[src/rtl/ctrl_pkg.sv]
// Shared types and constants for the vector-core pipeline sequencing controller.
package ctrl_pkg;

   localparam int REG_ADDR_W = 5;

   localparam logic [5:0] RTYPE = 6'b101010;
   localparam logic [5:0] VLD   = 6'b100000;
   localparam logic [5:0] VSD   = 6'b100001;
   localparam logic [5:0] VBEZ  = 6'b100010;
   localparam logic [5:0] VBNEZ = 6'b100011;
   localparam logic [5:0] VNOP  = 6'b111100;

   typedef enum logic {
      RUN      = 1'b0,
      MEM_WAIT = 1'b1
   } state_t;

   typedef enum logic [1:0] {
      EX_LOAD_ID,
      EX_LOAD_NOP,
      EX_HOLD
   } ex_sel_t;

   typedef struct packed {
      logic [REG_ADDR_W-1:0] rd;
      logic                  wr;
      logic                  mem;
      logic                  memwr;
   } ex_shadow_t;

endpackage

[src/rtl/raw_detect.sv]
// Compares the ID-stage source registers against one shadow destination entry.
module raw_detect
   import ctrl_pkg::*;
(
   input  logic [REG_ADDR_W-1:0] src_a,
   input  logic [REG_ADDR_W-1:0] src_b,
   input  logic [REG_ADDR_W-1:0] src_d,
   input  logic                  use_ab,
   input  logic                  use_d,
   input  logic [REG_ADDR_W-1:0] sh_rd,
   input  logic                  sh_wr,
   output logic                  hit
);

   assign hit = sh_wr & ((use_ab & ((src_a == sh_rd) | (src_b == sh_rd))) |
                         (use_d & (src_d == sh_rd)));

endmodule

[src/rtl/pipe_hazard_ctrl.sv]
// Stall/bubble/flush and data-memory handshake sequencing for the 4-stage vector core.
// Build option WB_BYPASS_EN: register file writes through, so only EX-shadow matches stall.
//
// state    | meaning
// RUN      | pipeline flowing; RAW stalls and branch flushes evaluated
// MEM_WAIT | data access outstanding; front end frozen, watchdog counting
module pipe_hazard_ctrl
   import ctrl_pkg::*;
#(
   parameter int MEM_TIMEOUT = 16,
   parameter int CNT_W       = 8
) (
   input  logic                  clk,
   input  logic                  reset,
   input  logic [REG_ADDR_W-1:0] ID_rD,
   input  logic [REG_ADDR_W-1:0] ID_rA,
   input  logic [REG_ADDR_W-1:0] ID_rB,
   input  logic                  ID_wrEn,
   input  logic                  ID_memEn,
   input  logic                  ID_memwrEn,
   input  logic                  ID_bez,
   input  logic                  ID_bnez,
   input  logic                  ID_rD_zero,
   input  logic                  dmem_ack,
   output logic                  PC_stall,
   output logic                  ID_stall,
   output logic                  EX_bubble,
   output logic                  EX_stall,
   output logic                  WB_bubble,
   output logic                  IF_flush,
   output logic                  dmem_req,
   output logic                  dmem_wr,
   output logic                  mem_err
);

   state_t                state, state_nxt;
   logic [CNT_W-1:0]      cnt, cnt_nxt;
   ex_shadow_t            ex_sh, id_sh;
   logic [REG_ADDR_W-1:0] wb_rd;
   logic                  wb_wr;
   logic                  req_wr_q, req_wr_nxt;
   ex_sel_t               ex_sel;
   logic                  wb_adv;
   logic                  id_reads_ab, id_reads_d, taken;
   logic                  ex_hit, wb_hit, raw_hit, timeout;

   assign id_reads_ab = ID_wrEn;
   assign id_reads_d  = (ID_memEn & ID_memwrEn) | ID_bez | ID_bnez;
   assign taken       = (ID_bez & ID_rD_zero) | (ID_bnez & ~ID_rD_zero);
   assign timeout     = (cnt == CNT_W'(MEM_TIMEOUT - 1));

   always_comb begin
      id_sh.rd    = ID_rD;
      id_sh.wr    = ID_wrEn | (ID_memEn & ~ID_memwrEn);
      id_sh.mem   = ID_memEn;
      id_sh.memwr = ID_memEn & ID_memwrEn;
   end

   raw_detect u_raw_ex (
      .src_a (ID_rA), .src_b (ID_rB), .src_d (ID_rD),
      .use_ab(id_reads_ab), .use_d(id_reads_d),
      .sh_rd (ex_sh.rd), .sh_wr(ex_sh.wr), .hit(ex_hit)
   );

   raw_detect u_raw_wb (
      .src_a (ID_rA), .src_b (ID_rB), .src_d (ID_rD),
      .use_ab(id_reads_ab), .use_d(id_reads_d),
      .sh_rd (wb_rd), .sh_wr(wb_wr), .hit(wb_hit)
   );

`ifdef WB_BYPASS_EN
   assign raw_hit = ex_hit;
`else
   assign raw_hit = ex_hit | wb_hit;
`endif

   always_ff @(posedge clk) begin
      if (reset) begin
         state    <= RUN;
         cnt      <= '0;
         ex_sh    <= '0;
         wb_rd    <= '0;
         wb_wr    <= 1'b0;
         req_wr_q <= 1'b0;
      end else begin
         state    <= state_nxt;
         cnt      <= cnt_nxt;
         req_wr_q <= req_wr_nxt;
         case (ex_sel)
            EX_LOAD_ID:  ex_sh <= id_sh;
            EX_LOAD_NOP: ex_sh <= '0;
            default:     ex_sh <= ex_sh;
         endcase
         if (wb_adv) begin
            wb_rd <= ex_sh.rd;
            wb_wr <= ex_sh.wr;
         end else begin
            wb_wr <= 1'b0;
         end
      end
   end

   always_comb begin
      state_nxt  = state;
      cnt_nxt    = cnt;
      req_wr_nxt = req_wr_q;
      ex_sel     = EX_HOLD;
      wb_adv     = 1'b0;
      PC_stall   = 1'b0;
      ID_stall   = 1'b0;
      EX_bubble  = 1'b0;
      EX_stall   = 1'b0;
      WB_bubble  = 1'b0;
      IF_flush   = 1'b0;
      dmem_req   = 1'b0;
      dmem_wr    = 1'b0;
      mem_err    = 1'b0;
      case (state)
         RUN: begin
            wb_adv = 1'b1;
            if (raw_hit) begin
               ex_sel    = EX_LOAD_NOP;
               PC_stall  = 1'b1;
               ID_stall  = 1'b1;
               EX_bubble = 1'b1;
            end else begin
               ex_sel   = EX_LOAD_ID;
               IF_flush = taken;
            end
            if (ex_sh.mem) begin
               dmem_req = 1'b1;
               dmem_wr  = ex_sh.memwr;
               // The request direction is latched so it stays stable while waiting.
               if (!dmem_ack) begin
                  state_nxt  = MEM_WAIT;
                  cnt_nxt    = CNT_W'(1);
                  req_wr_nxt = ex_sh.memwr;
               end
            end
         end
         MEM_WAIT: begin
            PC_stall  = 1'b1;
            ID_stall  = 1'b1;
            EX_stall  = 1'b1;
            WB_bubble = 1'b1;
            dmem_req  = 1'b1;
            dmem_wr   = req_wr_q;
            cnt_nxt   = cnt + CNT_W'(1);
            if (dmem_ack) begin
               state_nxt = RUN;
               cnt_nxt   = '0;
               ex_sel    = EX_LOAD_ID;
               wb_adv    = 1'b1;
            end else if (timeout) begin
               mem_err   = 1'b1;
               state_nxt = RUN;
               cnt_nxt   = '0;
            end
         end
         default: state_nxt = RUN;
      endcase
   end

endmodule

[config.mk]
export PLATFORM = asap7
export DESIGN_NAME = pipe_hazard_ctrl
export DESIGN_NICKNAME = d
export VERILOG_FILES = /design/src/rtl/ctrl_pkg.sv /design/src/rtl/raw_detect.sv /design/src/rtl/pipe_hazard_ctrl.sv
export SDC_FILE = /design/constraint.sdc
export NUM_CORES = 1
export LEC_CHECK = 0
export BUFFER_PORTS_ARGS = -buffer_cell BUFx2_ASAP7_75t_R
export CORE_UTILIZATION = 60
export CORNER = TC
export CTS_CLUSTER_SIZE = 8
export DETAILED_ROUTE_END_ITERATION = 8
export PLACE_DENSITY_LB_ADDON = 0.08
export SLEW_MARGIN = 20
export SYNTH_ARGS = -nofsm -noshare
export SYNTH_HDL_FRONTEND = slang
export SYNTH_SLANG_ARGS = --single-unit
[constraint.sdc]
# times in ps, capacitances in fF
create_clock -name clk -period 370 [get_ports clk]
set_input_delay 18.5 -clock clk [delete_from_list [all_inputs] [get_ports clk]]
set_output_delay 18.5 -clock clk [all_outputs]
set_load 2 [all_outputs]
Yosys cells after proc, flatten, opt, wreduce, memory -nomap -nowiden
Index checks and enable logic that the tools add are counted.

cells by class
  bitwise logic cells = 24
  $add $sub $neg = 1
  eq/ne operators = 10
  reduce and logical (&&, ||, !) cells = 5
  mux-type cells = 29

operators with widths
  kind                 number
  $mux 8               4
  $pmux 8 s2           2
  $eq 5x5->1           6
  $mux 1               16
  $and 1x1->1          10
  $pmux 1 s2           5
  $or 1x1->1           9
  $add 8x1->8 const B  1
  $eq 8x4->1 const B   1
  $not 1->1            5
  $ne 2x2->1 const B   2
  $pmux 2 s2           1
  $reduce_and 3->1     1
  $eq 2x1->1 const B   1
  $logic_not 2->1      1
  $mux 2               1
  $reduce_and 2->1     1
  $reduce_bool 2->1    1
  $reduce_or 2->1      1

word-level totals
  register bits = 24
  input bits = 24
  logic and storage cells = 78
  output and inout port bits = 9

Depth between registers and ports, before layout
Gate-level depths: netlist of the first run.

  depth after elaboration = 11
  mapped depth = 7
  gate-level depth less buffers = 5

Cells and area by module
Synthesis of the first run repeated with hierarchy kept, for this count alone.

second synthesis, totals
  cell total of the unflattened synthesis = 185
  area, all modules = 23.445 µm²

by module, submodules not included
  module            seq. area each (µm²)  instances  cells each  area each (µm²)
  pipe_hazard_ctrl  6.998                 1          143         17.204
  raw_detect        0.000                 2          21          3.120

Worst setup path after synthesis of the first run
OpenSTA, ideal clock, no wires.

  kind = register to output
  start point = register wb_rd[2]
  end point = output PC_stall
  data arrival time = 253.9 ps
  slack = 97.6 ps
  buffers on the path = 1
  cell stages (with the launch flop) = 7
  required time = 351.5 ps
  cells stage by stage = DFFHQNx1 XNOR2x2 OR4x1 OR3x1 AO21x1 NAND3x1 BUFx2

on the way
  word-level cells in the longest chain between the ends = 8
  elaborated cells between the ends (all ways) = 11
  those cells by class = 3 x eq/ne; 2 x mux; 6 x bitwise

RTL lines
  what                      line                    RTL
  start: declaration        pipe_hazard_ctrl.sv:39  logic [REG_ADDR_W-1:0] wb_rd;
  start signal: assignment  pipe_hazard_ctrl.sv:95  wb_rd <= ex_sh.rd;
  $eq 5x5->1                raw_detect.sv:15        assign hit = sh_wr & ((use_ab & ((src_a == sh_rd) | (src_b == sh_rd))) |
  $or 1x1->1                raw_detect.sv:15
  $and 1x1->1               raw_detect.sv:15
  $or 1x1->1 (*)            raw_detect.sv:15
  $and 1x1->1 (*)           raw_detect.sv:15
  $or 1x1->1 (*)            pipe_hazard_ctrl.sv:74  assign raw_hit = ex_hit | wb_hit;
  $mux 1 (*)                -
  $pmux 1 s2 (*)            -
  end: declaration          pipe_hazard_ctrl.sv:25  output logic PC_stall,

Every way passes the cells marked *; elsewhere a longest branch is shown, timed or not.

Worst setup path in the final report of the first run
  start point = register ex_sh[7] (netlist name)
  end point = output EX_bubble

on the way
  word-level cells in the longest chain between the ends = 8
  elaborated cells between the ends (all ways) = 11
  those cells by class = 3 x eq/ne; 2 x mux; 6 x bitwise

RTL lines
  what                      line                     RTL
  start: declaration        pipe_hazard_ctrl.sv:38   ex_shadow_t ex_sh, id_sh;
  start signal: assignment  pipe_hazard_ctrl.sv:90   EX_LOAD_ID: ex_sh <= id_sh;
  start signal: assignment  pipe_hazard_ctrl.sv:92   default: ex_sh <= ex_sh;
  $eq 5x5->1                raw_detect.sv:15
  $or 1x1->1                raw_detect.sv:15
  $and 1x1->1               raw_detect.sv:15
  $or 1x1->1 (*)            raw_detect.sv:15
  $and 1x1->1 (*)           raw_detect.sv:15
  $or 1x1->1 (*)            pipe_hazard_ctrl.sv:74
  $mux 1 (*)                pipe_hazard_ctrl.sv:121  if (raw_hit) begin
  $mux 1 (*)                pipe_hazard_ctrl.sv:118  case (state)
  end: declaration          pipe_hazard_ctrl.sv:27   output logic EX_bubble,

Marked as above.

==> results of run 1 <==
state kept, by name (all words and copies together) (netlist names):
| signal | flops |
|---|---|
| state | 1 |
| req_wr_q | 1 |
| cnt | 8 |
| ex_sh | 8 |
| wb_wr | 1 |
| wb_rd | 5 |
tightest hold or removal path, delay by kind of cell:
| kind | cells | cell delay [ps] |
|---|---|---|
| buf+inv | 1 | 18 |
| simple gates | 1 | 24 |
| compound gates | 1 | 11 |
cell type report:
class                           count  area [um2]  share of cell area (%)
Clock buffer                        3       0.219                   0.832
Inverter                           16       0.700                    2.66
Multi-Input combinational cell    123        14.5                    55.3
Sequential cell                    24        7.00                    26.6
Tap cell                           44        1.28                    4.88
Timing Repair Buffer               35        2.55                    9.71
metrics by stage:
stage                     setup WS [ps]  instances  hold slack (ps)  total power [W]  cell area (um2)
after global routing               15.5        245             1.14         0.000164             26.3
final                              28.1        245             1.42         0.000160             26.3
after floorplan                    97.6        173             36.2         0.000123             23.1
after detailed placement           88.9        239             43.4         0.000132             25.8
after global placement             93.5        239             42.8         0.000132             25.8
after CTS                          28.1        245            0.292         0.000161             26.3
Yosys cell counts (all sizes together):
cell type | count | share of area, %
OR3 | 6 | 2.3
AOI22 | 2 | 1.3
XOR2 | 21 | 15
NAND3 | 2 | 1.4
OAI21 | 4 | 2.0
XNOR2 | 10 | 6.9
AOI211 | 1 | 0.76
AND3 | 21 | 8.0
DFFHQN | 24 | 30
AND2 | 2 | 0.76
OR4 | 4 | 1.8
AO32 | 2 | 1.0
AO211 | 1 | 1.0
OA211 | 7 | 3.5
OR2 | 3 | 1.1
OA21 | 3 | 1.3
AOI21 | 2 | 1.0
BUF | 10 | 3.8
AO33 | 6 | 3.8
AND4 | 3 | 1.3
NOR3 | 1 | 0.69
AO21 | 7 | 2.7
INV | 16 | 3.0
NAND2 | 11 | 4.2
NOR2 | 4 | 1.5
path summary, 6_finish.rpt:
kind / start / end / cells past startpoint
worst max register to register: cnt[0]$_SDFFE_PP0P_ / cnt[7]$_SDFFE_PP0P_ / 5
worst max-delay path: ex_sh[7]$_SDFFE_PP0P_ / EX_bubble / 6
worst min-delay path: dmem_ack / state$_SDFF_PP0_ / 3
worst min register to register: cnt[3]$_SDFFE_PP0P_ / cnt[3]$_SDFFE_PP0P_ / 2
cell families after synthesis:
group / after synthesis / synth area share [%]
AO/OA/AOI/OAI: 35 / 18.4
flip-flops: 24 / 30.3
buffers and inverters: 26 / 6.82
XOR/XNOR: 31 / 21.5
AND/OR/NAND/NOR: 57 / 23.0
per-layer routing:
metal	vias to the layer above	wire, um	GRT usage, %
M1	661	-	-
M2	864	162	17.6
M3	91	212	17.1
M4	27	28	1.97
M5	0	23	3.48
M6	0	0	0
M7	-	0	0
power by group through the flow:
stage	clock (W)	sequential, W	combinational (W)
2_1_floorplan	0	0.0000876	0.0000351
3_3_place_gp	0	0.0000884	0.0000431
3_5_place_dp	0	0.0000886	0.0000435
4_1_cts	0.0000315	0.0000852	0.0000442
5_1_grt	0.0000330	0.0000855	0.0000460
6_report	0.0000306	0.0000852	0.0000442
timing repair:
item	4_1_cts	5_1_grt
endpoints found under the setup margin	0	0
hold buffers	3	0
hold endpoints to repair	2	0
resized for setup	0	0
==> flow_metrics.tcl, run 1 <==
set metrics [dict create \
    final_max_slew_viol_count 0 \
    status "finished clean" \
    cts_made_buffers 3 \
    maxCapViolCount 0 \
    pwr-share-seq_pct 53.2 \
    overflow 0 \
    htreeDepth 1 \
    p_leak_nw 21.4 \
    min_period_ps 342 \
    gp_congestion 0.506 \
    routedWlPerCell_um 1.74 \
    ys_seq_area_share_pct 30.3 \
    power.share.switching_pct 28.0 \
    drtIter0Drc 32 \
    required_ps 352 \
    initial_core_util_pct 63.2 \
    layout_common_cells "38 x BUFx2, 24 x DFFHQNx1, 21 x XOR2x2, 21 x AND3x1, 16 x INVx1" \
    combPwrFrac_pct 27.6 \
    synth_fp_nets 197 \
    portBuffers 32 \
    place_hpwl_um 342 \
    io_pins 33 \
    worstPathCellList "XNOR2x2 > OR4x1 > OR3x1 > AO21x1 > NAND2x1 > BUFx2" \
    fp-row-count 22 \
    critPathMaxFanout 9 \
    fp.dieH_um 8.20 \
    ys_types 26 \
    max_freq_mhz 2920 \
    clk_latency_ps 50 \
    r2r_setup_slack_ps 92 \
    syn_area_um2 23.1 \
    yosysWarnings 1 \
    cts.clk_slew.worst_paths_ps 40 \
    cts-root-buf "BUFx2" \
    finalNetCount 227 \
    vias 1643 \
    grt_setup_unrepaired "false" \
    ys_ff_latch 24 \
    drc_errors 0 \
    clkPwrFrac_pct 19.1 \
    final.setup_skew_ps 5.02 \
    start_kind "register" \
    syn2layout_area_growth_pct 13.8 \
    cts_tree "built" \
    drt-pass1-iter-count 3 \
    cts_setup_buffers 0 \
    grt_first_pass_wirelength_um 712 \
    clockBufferDepth 2 \
    setup_viol 0 \
    switchingPower_w 0.0000448 \
    antenna_cells 0 \
    n_fill_cell 200 \
    drive_gt1_share_pct 45.3 \
    mostFrequentLayoutCell "BUFx2" \
    post-route-period-util_pct 92.4 \
    cp.arrival_ps 323 \
    cts.sink_count 24 \
    grt_use_total_pct 8.23 \
    max_stage_delay_ps 73 \
    ir_worst_vdd_v 0.00217 \
    grt_pass1_vias 1658 \
    fin_util_pct 71.9 \
    worst-setup-path-type "reg2out" \
    critPathTopFamily "simple AND/OR/NAND/NOR gates" \
    fin_setup_tns_ps 0 \
    worstSetupEndpointType "primary output" \
    finalHoldViolCount 0 \
    powerDensity_nw_per_um2 6090 \
    core_um2 36.6 \
    avgSynthCellArea_um2 0.133 \
    grt_max_degree 23 \
    p_int_w 0.000115 \
    floorplan.die_area_um2 67.3 \
    cp_slowest_cell "DFFHQNx1" \
    syn-instance-count 173 \
    hold_path.class "in2reg" \
    drt_wl_total_um 426 \
    path_buf_inv 1 \
    drtAntennaViolNets 0 \
    tightestPinTransition_ps 149 \
    via_per_inst 6.71 \
    slew_headroom_pct 53.4 \
    chipWidth_um 8.20 \
]
Power figures use the tool's default switching activity.
==> inputs of run 2 (changes only) <==
--- a/config.mk
+++ b/config.mk
@@ -14,4 +14,6 @@
 export SLEW_MARGIN = 20
 export SYNTH_ARGS = -nofsm -noshare
 export SYNTH_HDL_FRONTEND = slang
+export SYNTH_HIERARCHICAL = 1
+export SYNTH_MINIMUM_KEEP_SIZE = 0
 export SYNTH_SLANG_ARGS = --single-unit
==> flow_metrics.tcl, run 2 <==
set metrics [dict create \
    max_freq_mhz 2800 \
    initial_core_util_pct 63.6 \
    powerDensity_nw_per_um2 5940 \
    hold_end "ex_sh[4]$_SDFFE_PP0P_" \
    synth-simple-area-share_pct 22.5 \
    critPathMaxFanout 6 \
    synth_ff_type "DFFHQNx1" \
    yosysWarnings 34 \
    io_pins 33 \
    synth_most_common_cell "INVx1" \
    overflow 0 \
    tightestPinTransition_ps 130 \
    slew_headroom_pct 59.4 \
    drc_errors 0 \
    start_kind "register" \
    avgSynthCellArea_um2 0.127 \
    drtAntennaViolNets 0 \
    core_um2 36.9 \
    grt_max_degree 16 \
    via_per_inst 6.34 \
    synth_fp_nets 209 \
    ir_worst_vdd_v 0.00279 \
    r2r_setup_slack_ps 13 \
    final_max_slew_viol_count 0 \
    synthAdderAreaFrac_pct 0 \
    grt_setup_unrepaired "false" \
    status "finished clean" \
    synthArstFlopShare_pct 0 \
    cts.clk_slew.worst_paths_ps 44 \
    drtIter0Drc 55 \
    cts_made_buffers 3 \
    p_leak_nw 23.5 \
    cts-root-buf "BUFx2" \
    mostFrequentLayoutCell "BUFx2" \
    layout_common_cells "39 x BUFx2, 24 x DFFHQNx1, 20 x XNOR2x2" \
    syn-instance-count 185 \
    dpl.cell_count 254 \
    clockBufferDepth 2 \
    ys_ff_latch 24 \
    vias 1680 \
    htreeDepth 1 \
    cts.sink_count 24 \
    portBuffers 32 \
    grt_first_pass_wirelength_um 715 \
    ys_types 27 \
    holdPathStages 4 \
    antenna_cells 0 \
    startpoint "ex_sh[6]$_SDFFE_PP0P_" \
    synth_compound_area_share_pct 17.3 \
    worstSetupEndpointType "register" \
    place_hpwl_um 346 \
    finalHoldViolCount 0 \
    drt-pass1-iter-count 3 \
    clk_latency_ps 52 \
    r2r_end "ex_sh[3]$_SDFFE_PP0P_" \
    synth_comb_area_leader "simple AND/OR/NAND/NOR gates" \
    floorplan.die_area_um2 68.1 \
    synth_xor_area_share_pct 22.5 \
    chipWidth_um 8.25 \
    setup_viol 0 \
    maxCapViolCount 0 \
    grt_use_total_pct 8.19 \
    ys_top_cells_by_count "26 x INVx1, 24 x DFFHQNx1, 20 x XNOR2x2" \
    min_from "ID_rD[1]" \
    synth_top_cell_by_area "DFFHQNx1" \
    fp.dieH_um 8.25 \
    ff2ff_path_depth 11 \
    final.setup_skew_ps 7.00 \
    cp.arrival_ps 399 \
    reg.largest.list "cnt x8, ex_sh x8, wb_rd x5" \
    routedWlPerCell_um 1.60 \
    syn2layout_area_growth_pct 17.4 \
    synthTopCellsByArea "DFFHQNx1 30%, XNOR2x2 14%, XNOR2x1 7.5%" \
    fin_cells 265 \
    cts_tree "built" \
    ys_seq_area_share_pct 29.9 \
    min_period_ps 357 \
    post-route-period-util_pct 96.5 \
    grt_pass1_vias 1645 \
    drive_gt1_share_pct 43.9 \
    finalNetCount 246 \
    worst-setup-path-type "reg2reg" \
    synth_top_area_share_pct 29.9 \
    required_ps 412 \
    fin_setup_tns_ps 0 \
    gp_congestion 0.592 \
    fp-row-count 22 \
    drt_wl_total_um 424 \
    r2r-start "ex_sh[6]$_SDFFE_PP0P_" \
    hold_path.class "in2reg" \
    syn_area_um2 23.4 \
]
## run 2: what timing repair did
| action | CTS | global route |
|---|---|---|
| pin swaps | 0 | 1 |
| resized for setup | 4 | 4 |
| setup buffers | 0 | 3 |
| setup endpoints to repair | 3 | 3 |
| hold endpoints to repair | 9 | 0 |
| cloned | 0 | 0 |
| hold buffers | 4 | 0 |
## run 2: how the worst max path moves through the flow
stage                     cells past startpoint               endpoint
final                                        11  ex_sh[3]$_SDFFE_PP0P_
after global routing                          8               IF_flush
after CTS                                     8               IF_flush
after detailed placement                      8  ex_sh[4]$_SDFFE_PP0P_
after global placement                        8  ex_sh[7]$_SDFFE_PP0P_
after floorplan                               9  ex_sh[0]$_SDFFE_PP0P_
## run 2: routing by layer
layer  wire length (um)  GRT usage [%]
M4                   47           3.13
M6                    0              0
M5                   20           2.77
M3                  200           15.8
M2                  155           18.4
M7                    0              0
## run 2: area by class of cell
cell class	instances	area [um2]
multi-input combinational	126	14.6
fill	198	9.36
sequential	24	7.00
timing repair buffer	40	3.03
inverter	27	1.30
tap	44	1.28
clock buffer	3	0.219
clock inverter	1	0.0729
## run 2: logic make-up after synthesis
family | count (synthesis)
xor+xnor | 32
simple gates | 57
compound gates | 37
buf+inv | 35
flops | 24
## run 2: per-stage QoR
step | hold WS, ps | setup slack [ps] | util, % | area (um2) | power, W
3_5_place_dp | 53.4 | 42.7 | 71.9 | 26.5 | 0.000131
2_1_floorplan | 36.0 | 64.5 | - | 23.4 | 0.000120
6_report | 1.39 | 13.1 | 74.6 | 27.5 | 0.000163
3_3_place_gp | 53.5 | 47.0 | 71.9 | 26.5 | 0.000130
4_1_cts | 1.64 | 0.157 | 73.6 | 27.1 | 0.000162
5_1_grt | -0.412 | 5.36 | 74.6 | 27.5 | 0.000168
## run 2: critical path, stage by stage (launching register included)
cell and delay (ps):
DFFHQNx1 61, INVx1 28, XNOR2x2 42, AND5x1 20, OA211x2 31, AO21x2 27
OR3x2 43, BUFx6f 24, BUFx3 19, AO21x1 22, AOI21x1 12, BUFx2 21
## run 2: report_power, final
part	internal [W]	switching [W]	total (W)
logic	0.0000255	0.0000209	0.0000464
clock network	0.00000958	0.0000238	0.0000334
registers	0.0000800	0.00000357	0.0000836
total	0.000115	0.0000483	0.000163
==> inputs of run 3 (changes only) <==
--- a/config.mk
+++ b/config.mk
@@ -6,7 +6,9 @@
 export NUM_CORES = 1
 export LEC_CHECK = 0
 export BUFFER_PORTS_ARGS = -buffer_cell BUFx2_ASAP7_75t_R
-export CORE_UTILIZATION = 60
+export CELL_PAD_IN_SITES_DETAIL_PLACEMENT = 1
+export CELL_PAD_IN_SITES_GLOBAL_PLACEMENT = 1
+export CORE_UTILIZATION = 47
 export CORNER = TC
 export CTS_CLUSTER_SIZE = 8
 export DETAILED_ROUTE_END_ITERATION = 8
==> flow_metrics.tcl, run 3 (synthesized netlist as in run 2, its figures left out) <==
set metrics [dict create \
    io_pins 33 \
    cp_slowest_cell "DFFHQNx1" \
    route.m3.wl_um 233 \
    grt_pass1_vias 1675 \
    powerDensity_nw_per_um2 5950 \
    hold_end "ex_sh[3]$_SDFFE_PP0P_" \
    cts_tree "built" \
    drc_errors 0 \
    gp_congestion 0.548 \
    hold_path.class "in2reg" \
    setup_viol 0 \
    grt_first_pass_wirelength_um 782 \
    cts_made_buffers 3 \
    overflow 0 \
    initial_core_util_pct 49.5 \
    htreeDepth 1 \
    portBuffers 32 \
    topRoutingLayerUsed "M5" \
    layout_common_cells "38 x BUFx2, 24 x DFFHQNx1, 20 x XNOR2x2" \
    antenna_cells 0 \
    grt_setup_unrepaired "false" \
    r2r_end "ex_sh[0]$_SDFFE_PP0P_" \
    worstSetupEndpointType "primary output" \
    p_leak_nw 23.5 \
    syn2layout_area_growth_pct 18.3 \
    grt_max_degree 16 \
    finalHoldViolCount 0 \
    floorplan.die_area_um2 82.1 \
    place_area_um2 26.7 \
    fin_setup_tns_ps 0 \
    post-route-period-util_pct 95.4 \
    r2r_setup_slack_ps 40 \
    fin_cells 272 \
    place_hpwl_um 389 \
    min_from "ID_rD[0]" \
    seqCellArea_um2 7.00 \
    max_freq_mhz 2830 \
    cts-root-buf "BUFx2" \
    tightestPinTransition_ps 125 \
    grt_use_total_pct 7.68 \
    chipWidth_um 9.06 \
    path_buf_inv 2 \
    dr_wl_m4_um 34 \
    ff2ff_path_depth 9 \
    fp-row-count 25 \
    routedWlPerCell_um 1.75 \
    critPathMaxFanout 4 \
    cp.arrival_ps 334 \
    drt_wl_total_um 475 \
    slew_headroom_pct 61.0 \
    clockBufferDepth 2 \
    multi_input_area_um2 14.6 \
    min_period_ps 353 \
    n_fill_cell 356 \
    status "finished clean" \
    via_per_inst 6.09 \
    start_kind "register" \
    fp.dieH_um 9.06 \
    drt-pass1-iter-count 3 \
    drtIter0Drc 27 \
    holdPathStages 4 \
    maxCapViolCount 0 \
    worst-setup-path-type "reg2out" \
    critPathTopFamily "simple AND/OR/NAND/NOR gates" \
    dpl.cell_count 260 \
    drtAntennaViolNets 0 \
    reg.largest.list "cnt x8, ex_sh x8, wb_rd x5" \
    worstPathCellList "INVx1 > XNOR2x2 > AND5x1 > OA211x2 > AO21x2 > OR3x2 > NOR2x1 > BUFx2" \
    vias 1657 \
    ir_worst_vdd_v 0.00164 \
    wl_m2_um 187 \
    drive_gt1_share_pct 44.1 \
    final.setup_skew_ps 4.73 \
    mostFrequentLayoutCell "BUFx2" \
    cts.sink_count 24 \
    r2r-start "ex_sh[6]$_SDFFE_PP0P_" \
    core_um2 47.4 \
    max_stage_delay_ps 61 \
    required_ps 352 \
    cts.clk_slew.worst_paths_ps 44 \
    fin_area_um2 27.7 \
    clk_latency_ps 51 \
    finalNetCount 247 \
    final_max_slew_viol_count 0 \
]
==> run 3: cell count changes in the layout (fill, tap and decap cells not counted) <==
cell and change:
BUFx3 +3, BUFx2 -1, BUFx6f -1
==> run 3: layout make-up <==
| class | count | area share (%) |
|---|---|---|
| inverters | 27 | 4.68 |
| well taps | 50 | 5.25 |
| multi-input cells | 126 | 52.7 |
| clock inverters | 1 | 0.263 |
| repair buffers | 41 | 11.1 |
| flip-flops and latches | 24 | 25.2 |
| clock buffers | 3 | 0.788 |
==> run 3: tightest hold or removal path: stages <==
cell and delay (ps):
BUFx2 19, INVx1 9, AO21x1 16, AOI21x1 9
==> run 3: per-layer routing <==
metal | track usage [%] | vias up
M1 | - | 669
M4 | 1.86 | 23
M2 | 17.5 | 889
M7 | 0 | -
M6 | 0 | 0
M5 | 2.44 | 0
M3 | 15.4 | 76
==> run 3: repair_timing <==
item | in CTS | in global routing
setup endpoints to repair | 3 | 3
hold buffers | 3 | 0
setup buffers | 2 | 3
pin swaps | 0 | 1
gates resized for setup | 7 | 1
endpoints found under the hold margin | 9 | 0
==> run 3: report_power, final <==
part	leakage, nW	switching [W]	internal [W]	total, W
logic	17.9	0.0000211	0.0000254	0.0000465
clock network	0.281	0.0000254	0.00000963	0.0000350
registers	5.36	0.00000353	0.0000800	0.0000835
==> run 3: worst max path at each step <==
stage	depth (start not counted)	end	slack (ps)	startpoint
after floorplan	9	ex_sh[0]$_SDFFE_PP0P_	64	wb_rd[1]$_SDFFE_PP0P_
after global placement	8	ex_sh[7]$_SDFFE_PP0P_	47	wb_rd[2]$_SDFFE_PP0P_
after detailed placement	8	ex_sh[3]$_SDFFE_PP0P_	40	wb_rd[3]$_SDFFE_PP0P_
after CTS	8	IF_flush	0.7	ex_sh[5]$_SDFFE_PP0P_
after global routing	8	IF_flush	8	ex_sh[3]$_SDFFE_PP0P_
final	8	IF_flush	17	ex_sh[6]$_SDFFE_PP0P_
==> run 3: metrics by stage <==
step | util [%] | worst slack, ps | total power, W | hold WS (ps)
2_1_floorplan | - | 64.5 | 0.000120 | 36.0
3_3_place_gp | 56.3 | 46.6 | 0.000130 | 54.2
3_5_place_dp | 56.3 | 40.3 | 0.000131 | 53.9
4_1_cts | 58.0 | 0.701 | 0.000165 | 1.14
5_1_grt | 58.6 | 8.24 | 0.000170 | 0.183
6_report | 58.6 | 17.1 | 0.000165 | 0.607
